===== config.mk =====
export PLATFORM = asap7
export DESIGN_NAME = updown_counter
export DESIGN_NICKNAME = d
export VERILOG_FILES = /design/src/rtl/updown_counter.sv
export SDC_FILE = /design/constraint.sdc
export NUM_CORES = 1
export LEC_CHECK = 0
export BUFFER_PORTS_ARGS = -buffer_cell BUFx2_ASAP7_75t_R
export CAP_MARGIN = 20
export CORE_MARGIN = 1.2
export CORE_UTILIZATION = 40
export CORNER = TC
export CTS_BUF_LIST = BUFx8_ASAP7_75t_R
export DETAILED_ROUTE_END_ITERATION = 10
export GPL_ROUTABILITY_DRIVEN = 0
export GPL_TIMING_DRIVEN = 0
export PLACE_DENSITY = 0.7
export SETUP_SLACK_MARGIN = 40.0
export SLEW_MARGIN = 20
export SYNTH_ARGS = -nofsm -noshare
export SYNTH_HDL_FRONTEND = slang
export SYNTH_SLANG_ARGS = --single-unit

===== constraint.sdc =====
# times in ps, capacitances in fF
create_clock -name clk -period 370 [get_ports clk]
set_input_delay 74 -clock clk [delete_from_list [all_inputs] [get_ports clk]]
set_output_delay 74 -clock clk [all_outputs]
set_load 10 [all_outputs]

===== src/rtl/updown_counter.sv =====
// updown_counter: parametrised up/down counter with clear, load, wrap/saturate,
// enable prescaler, boundary flags and a registered overflow pulse.
// Ports:
//   clk      - rising-edge clock
//   rst      - asynchronous active-low reset
//   clr      - synchronous clear (highest priority)
//   load     - synchronous parallel load, clamped to MAX_VAL
//   load_val - value for load
//   en       - count enable (advances the prescaler)
//   dir      - 1 = up, 0 = down
//   count    - registered count value
//   at_zero  - count == 0
//   at_max   - count == MAX_VAL
//   tc       - terminal count for the current direction
//   ovf      - one-cycle pulse on a boundary step (wrap or blocked step)
module updown_counter #(
  parameter int unsigned WIDTH    = 8,
  parameter int unsigned MAX_VAL  = (2 ** WIDTH) - 1,
  parameter int unsigned SATURATE = 0,
  parameter int unsigned PRESCALE = 1
) (
  input  logic             clk,
  input  logic             rst,
  input  logic             clr,
  input  logic             load,
  input  logic [WIDTH-1:0] load_val,
  input  logic             en,
  input  logic             dir,
  output logic [WIDTH-1:0] count,
  output logic             at_zero,
  output logic             at_max,
  output logic             tc,
  output logic             ovf
);

  localparam int unsigned PW = (PRESCALE > 1) ? $clog2(PRESCALE) : 1;
  localparam logic [WIDTH-1:0] MAXV  = WIDTH'(MAX_VAL);
  localparam logic [PW-1:0]    PLAST = PW'(PRESCALE - 1);

  logic [WIDTH-1:0] r_count;
  logic [PW-1:0]    r_pre;
  logic             r_ovf;

  logic [WIDTH-1:0] w_count_nxt;
  logic [PW-1:0]    w_pre_nxt;
  logic             w_ovf_nxt;
  logic             w_tick;

  // Flags come straight from the count register; tc tracks dir combinationally.
  assign count   = r_count;
  assign ovf     = r_ovf;
  assign at_zero = (r_count == '0);
  assign at_max  = (r_count == MAXV);
  assign tc      = dir ? at_max : at_zero;
  assign w_tick  = en && (r_pre == PLAST);

  // Next-state: clr > load > step > hold.
  always_comb begin
    w_count_nxt = r_count;
    w_pre_nxt   = r_pre;
    w_ovf_nxt   = 1'b0;
    if (clr) begin
      w_count_nxt = '0;
      w_pre_nxt   = '0;
    end else if (load) begin
      // Widen before comparing so the clamp never wraps.
      w_count_nxt = (32'(load_val) > MAX_VAL) ? MAXV : load_val;
      w_pre_nxt   = '0;
    end else if (en) begin
      if (w_tick) begin
        w_pre_nxt = '0;
        if (tc) begin
          // Boundary step: wrap to the opposite end, or hold when saturating.
          w_ovf_nxt = 1'b1;
          if (SATURATE == 0) begin
            w_count_nxt = dir ? '0 : MAXV;
          end
        end else begin
          w_count_nxt = dir ? (r_count + WIDTH'(1)) : (r_count - WIDTH'(1));
        end
      end else begin
        w_pre_nxt = r_pre + PW'(1);
      end
    end
  end

  // State registers.
  always_ff @(posedge clk or negedge rst) begin
    if (!rst) begin
      r_count <= '0;
      r_pre   <= '0;
      r_ovf   <= 1'b0;
    end else begin
      r_count <= w_count_nxt;
      r_pre   <= w_pre_nxt;
      r_ovf   <= w_ovf_nxt;
    end
  end

endmodule


==> results of run 1 <==
-- Yosys cell counts --
| master | count | area share [%] |
|---|---|---|
| AND2x2 | 4 | 2.7 |
| AND2x4 | 1 | 1.1 |
| AND3x1 | 3 | 2.0 |
| AND4x1 | 2 | 1.6 |
| AND5x1 | 2 | 1.8 |
| AND5x2 | 1 | 2.3 |
| AO21x1 | 5 | 3.4 |
| AO21x2 | 1 | 0.79 |
| AO22x1 | 2 | 2.0 |
| AO31x2 | 3 | 5.4 |
| AO32x1 | 3 | 2.7 |
| AOI21x1 | 2 | 1.8 |
| BUFx2 | 2 | 1.1 |
| BUFx3 | 2 | 1.4 |
| BUFx4f | 1 | 0.90 |
| BUFx6f | 1 | 1.1 |
| DFFASRHQNx1 | 10 | 29 |
| FAx1 | 1 | 1.6 |
| INVx1 | 13 | 4.4 |
| INVx2 | 1 | 0.45 |
| NAND2x1 | 2 | 1.4 |
| NAND3x1 | 1 | 1.2 |
| NOR2x1 | 4 | 2.7 |
| NOR3x1 | 2 | 2.5 |
| OA211x2 | 3 | 2.7 |
| OA21x2 | 2 | 1.6 |
| OAI21x1 | 3 | 2.7 |
| OAI22x1 | 1 | 1.1 |
| OR2x2 | 1 | 0.68 |
| OR3x1 | 2 | 1.4 |
| OR4x1 | 6 | 4.7 |
| TIEHIx1 | 1 | 0.34 |
| XNOR2x1 | 3 | 4.1 |
| XNOR2x2 | 2 | 2.5 |
| XOR2x2 | 2 | 2.5 |
-- area by class of cell --
cell class                 count  area, um^2  share of cell area [%]
multi-input combinational     64        7.93                    44.2
sequential                    10        3.79                    21.1
timing repair buffer          34        2.70                    15.0
tap                           40        1.17                    6.50
clock buffer                   4       0.700                    3.90
inverter                      14       0.627                    3.49
buffer                         6       0.598                    3.33
tie                           10       0.437                    2.44
-- worst paths after layout --
check                          from       end  slack [ps]  cells past startpoint
max in group asynchronous       rst  count[7]         328                      1
max                        count[4]        tc          46                      6
min reg2reg                   r_pre     r_pre          69                      2
min                             rst  count[0]          32                      1
max reg2reg                count[0]  count[6]          63                      7
min in group clk                 en     r_pre          56                      3
-- flip-flops by register name, summed over array words and instances, names as in the netlist --
name and flops:
r_pre 1, count 8, ovf 1
-- worst reg2reg max path, delay by kind of cell (launching register included) --
kind	cells	stage delay, ps
buf+inv	2	60
simple gates	1	41
fa+ha+maj	1	39
xor+xnor	1	31
flops	1	72
compound gates	2	49
-- where the power goes --
| part | total [W] | leakage (nW) | switching, W | internal [W] |
|---|---|---|---|---|
| registers | 0.0000262 | 1.56 | 0.00000165 | 0.0000246 |
| logic | 0.0000581 | 11.0 | 0.0000336 | 0.0000245 |
| clock network | 0.0000498 | 0.955 | 0.0000134 | 0.0000364 |
| total | 0.000134 | 13.5 | 0.0000486 | 0.0000854 |
-- through the flow --
| stage | setup WS [ps] | total power [W] |
|---|---|---|
| global placement | 52.9 | 0.0000789 |
| finish | 45.6 | 0.000134 |
| detailed placement | 50.6 | 0.0000796 |
| CTS | 40.3 | 0.000132 |
| global route | 39.0 | 0.000138 |
| floorplan | 51.6 | 0.0000699 |
-- kinds of logic after synthesis --
group                      Yosys count  synth area share, %
adders and majority gates            1                 1.58
buffers and inverters               20                 9.37
other                                1                0.339
xor gates and xnor gates             7                 9.03
AOI/OAI and AO/OA                   25                 24.3
DFF                                 10                 29.3
and+or+nand+nor                     31                 26.1
-- timing repair --
item	in CTS	in global routing
gates resized for setup	3	1
pin swaps	1	3
endpoints found under the setup margin	2	1
setup buffers	6	4
-- layer usage --
| layer | track usage [%] | part of all wire (%) | vias to the layer above |
|---|---|---|---|
| M1 | - | - | 413 |
| M2 | 10.4 | 32 | 600 |
| M3 | 11.8 | 51 | 70 |
| M4 | 2.29 | 11 | 18 |
| M5 | 2.16 | 5.1 | 0 |
| M6 | 0 | 0 | 0 |
| M7 | 0 | 0 | - |
==> results_dict.tcl, run 1 <==
set metrics [dict create \
    dr.first_iter.drc_count 33 \
    crit_chain "BUFx3, OR4x1, NOR2x2, AND2x2, AO21x2, BUFx6f" \
    end_kind "output port" \
    final_cell_mix "BUFx2 (24), BUFx3 (13), INVx1 (13), DFFASRHQNx1 (10), TIEHIx1 (10)" \
    m4WireLength_um 32 \
    ctsHoldBuffers 0 \
    initial_core_util_pct 42.6 \
    startpoint_type "flip-flop" \
    drc 0 \
    drive_gt1_share_pct 46.5 \
    dp_hpwl_um 221 \
    path_max_fanout 7 \
    slew_headroom_pct 74.4 \
    fmax_mhz 3080 \
    crit_path_top_delay_cell "DFFASRHQNx1" \
    die_w_um 8.08 \
    finalSetupViolations 0 \
    clk_latency_ps 43 \
    htreeDepth 1 \
    routedWlPerCell_um 1.60 \
    syn_to_final_growth_pct 38.9 \
    stdcell_count 182 \
    drtAntennaViolNets 0 \
    ys_seq_area_share_pct 29.3 \
    row_count 20 \
    fillCellCount 183 \
    dr_wl_m3_um 150 \
    max-vdd-ir-drop_mv 4.14 \
    syn_inst 95 \
    slew_viol_final 0 \
    grt_pass1_vias 1086 \
    grt_start_max_net_pins 11 \
    num_vias 1101 \
    final_hold_viol_count 0 \
    dpl.cell_count 168 \
    crit_family "simple AND/OR/NAND/NOR gates" \
    path_buf_inv 2 \
    synth-seq-cells 10 \
    grt.total_usage_pct 5.50 \
    fin_skew_ps 1.07 \
    cts_root_buf "BUFx8" \
    drt_first_pass_iters 2 \
    period_needed_ps 324 \
    status "complete, no violations" \
    fin_crit_sh_pct 87.7 \
    max_cap_violations 0 \
    fin_area_um2 17.9 \
    avgSynthCellArea_um2 0.136 \
    clk_pin_slew_ps 12 \
    clockBufferDepth 2 \
    drt-m2-wl_um 94 \
    hp-class "primary input to async pin" \
    critPathKind "flip-flop to output port" \
    power.density_nw_per_um2 7470 \
    grt_pass1_wl_um 470 \
    syn-cell-area_um2 12.9 \
    tightest_slew_ps 81.9 \
    clock-sinks 10 \
    fin_util_pct 59.2 \
    ys_warn_count 1 \
    nets 158 \
    arrival_ps 250 \
    wl_um 292 \
    final_common_cell "BUFx2" \
    cts_tree "built" \
    n_antenna_cell 0 \
    viasPerCell 6.05 \
    finalSetupTns_ps 0 \
    dieArea_um2 65.3 \
    io_buffers 24 \
    cts_buffers 3 \
    worst_hold_slack_ps 32.0 \
    core_um2 30.3 \
    power.leakage_nw 13.5 \
    place_area_um2 16.3 \
    rsz0062_at_grt "true" \
    boundaryPins 26 \
    synth.distinct_cells 35 \
    critPathRequiredTime_ps 296 \
    die_height_um 8.08 \
    max_stage_delay_ps 54 \
    gr-total-overflow 0 \
]
(Power assumes the default switching activity.)
==> inputs of run 2 (changes only) <==
CELL_PAD_IN_SITES_DETAIL_PLACEMENT = 1   (was not set)
CELL_PAD_IN_SITES_GLOBAL_PLACEMENT = 1   (was not set)
PLACE_DENSITY = 0.84   (was 0.7)
==> run 2 against run 1 <==
First-iteration DRC count down 36%. Setup slack better by 1.1 ps. Wire length up 17%. Sequential power about the same. Count of clock-buffer cells in the layout did not move. Final cell count did not move.
==> results_dict.tcl, run 2 (synthesis results as in run 1) <==
set metrics [dict create \
    tightest_slew_ps 82.9 \
    rsz0062_at_grt "false" \
    routedWlPerCell_um 1.88 \
    end_kind "output port" \
    drive_gt1_share_pct 46.5 \
    max-vdd-ir-drop_mv 4.54 \
    critPathRequiredTime_ps 296 \
    largest_reg_flops 8 \
    regArea_um2 3.79 \
    fin_crit_sh_pct 87.4 \
    row_count 20 \
    nets 158 \
    finalSetupTns_ps 0 \
    slew_headroom_pct 74.1 \
    power.density_nw_per_um2 7500 \
    drc 0 \
    arrival_ps 249 \
    final_common_cell "BUFx2" \
    io_buffers 24 \
    viasPerCell 6.05 \
    hp-class "primary input to async pin" \
    grt_pass1_wl_um 552 \
    startpoint_type "flip-flop" \
    htreeDepth 1 \
    path_max_fanout 7 \
    cts_tree "built" \
    dp_slack_ps 50.2 \
    cts_buffers 3 \
    final_cell_mix "BUFx2 (24), INVx1 (13), BUFx3 (12), DFFASRHQNx1 (10), TIEHIx1 (10)" \
    crit_chain "BUFx3, OR4x1, NOR2x2, AND2x2, AO21x2, BUFx6f" \
    num_vias 1101 \
    grt_start_max_net_pins 11 \
    die_height_um 8.08 \
    core_um2 30.3 \
    grt.total_usage_pct 6.62 \
    gr-total-overflow 0 \
    fillCellCount 247 \
    drt_first_pass_iters 2 \
    max_stage_delay_ps 54 \
    multiInputGateArea_um2 7.93 \
    cts_root_buf "BUFx8" \
    dp_hpwl_um 248 \
    fmax_mhz 3090 \
    clk_pin_slew_ps 12 \
    dr.first_iter.drc_count 21 \
    final_hold_viol_count 0 \
    crit_family "simple AND/OR/NAND/NOR gates" \
    grt_pass1_vias 1139 \
    r2r-start "count[0]" \
    max_cap_violations 0 \
    slew_viol_final 0 \
    dieArea_um2 65.3 \
    clk_latency_ps 42 \
    fin_ws_ps 46.7 \
    initial_core_util_pct 42.6 \
    clockBufferDepth 2 \
    clock-sinks 10 \
    crit_start "count[5]" \
    power.leakage_nw 13.6 \
    fin_skew_ps 0.911 \
    path_buf_inv 2 \
    boundaryPins 26 \
    period_needed_ps 323 \
    status "complete, no violations" \
    wl_um 343 \
    die_w_um 8.08 \
    syn_to_final_growth_pct 39.4 \
    crit_path_top_delay_cell "DFFASRHQNx1" \
    n_antenna_cell 0 \
    finalSetupViolations 0 \
    critPathKind "flip-flop to output port" \
    drtAntennaViolNets 0 \
]
-- run 2: cell types whose count changed in the layout (fill, tap and decap cells not counted) --
cell / before / now
BUFx3: 13 / 12
BUFx6f: 2 / 3
-- run 2: per-stage QoR --
| step | utilization (%) | cells | cell area (um^2) | total power (W) | hold slack (ps) |
|---|---|---|---|---|---|
| after floorplan | - | 104 | 13.4 | 0.0000699 | 52.8 |
| after CTS | 58.6 | 180 | 17.8 | 0.000134 | 32.7 |
| after global placement | 53.7 | 168 | 16.3 | 0.0000791 | 67.6 |
| after global routing | 59.4 | 182 | 18.0 | 0.000139 | 33.3 |
| final | 59.4 | 182 | 18.0 | 0.000135 | 32.8 |
| after detailed placement | 53.7 | 168 | 16.3 | 0.0000800 | 69.1 |
-- run 2: report_power, final --
group	internal (W)	leakage (nW)	switching (W)
Clock	0.0000364	0.955	0.0000130
Combinational	0.0000249	11.1	0.0000344
Sequential	0.0000246	1.56	0.00000174
Total	0.0000859	13.6	0.0000492
-- run 2: layer usage --
| metal | up-vias | GRT usage, % | routed length, um |
|---|---|---|---|
| M1 | 414 | - | - |
| M2 | 605 | 12.5 | 112 |
| M3 | 65 | 14.9 | 188 |
| M4 | 17 | 2.17 | 26 |
| M5 | 0 | 2.29 | 15 |
| M6 | 0 | 0 | 0 |
| M7 | - | 0 | 0 |
-- run 2: worst reg2reg max path, delay by kind of cell, from the launching register on --
family,cells,stage delay [ps]
DFF,1,72
and+or+nand+nor,1,41
AOI/OAI and AO/OA,2,50
adders and majority gates,1,39
buffers and inverters,2,60
xor gates and xnor gates,1,31
-- run 2: cell type report --
type,count,area share (%)
Buffer,6,3.64
Clock buffer,4,3.89
Inverter,14,3.48
Multi-Input combinational cell,64,44.0
Sequential cell,10,21.1
Tap cell,40,6.48
Tie cell,10,2.43
Timing Repair Buffer,34,15.0
-- run 2: timing repair --
item	4_1_cts	5_1_grt
gates resized for setup	4	1
setup buffers	8	2
endpoints found under the hold margin	0	0
pin swaps	2	2
hold buffers	0	0
setup endpoints to repair	2	1
-- run 2: final timing paths --
check | to | slack [ps] | depth (start not counted)
min in group clk | r_pre | 57 | 3
min reg2reg | r_pre | 70 | 2
min | count[0] | 33 | 1
max | tc | 47 | 6
max in group asynchronous | r_pre | 327 | 1
max reg2reg | count[6] | 62 | 7
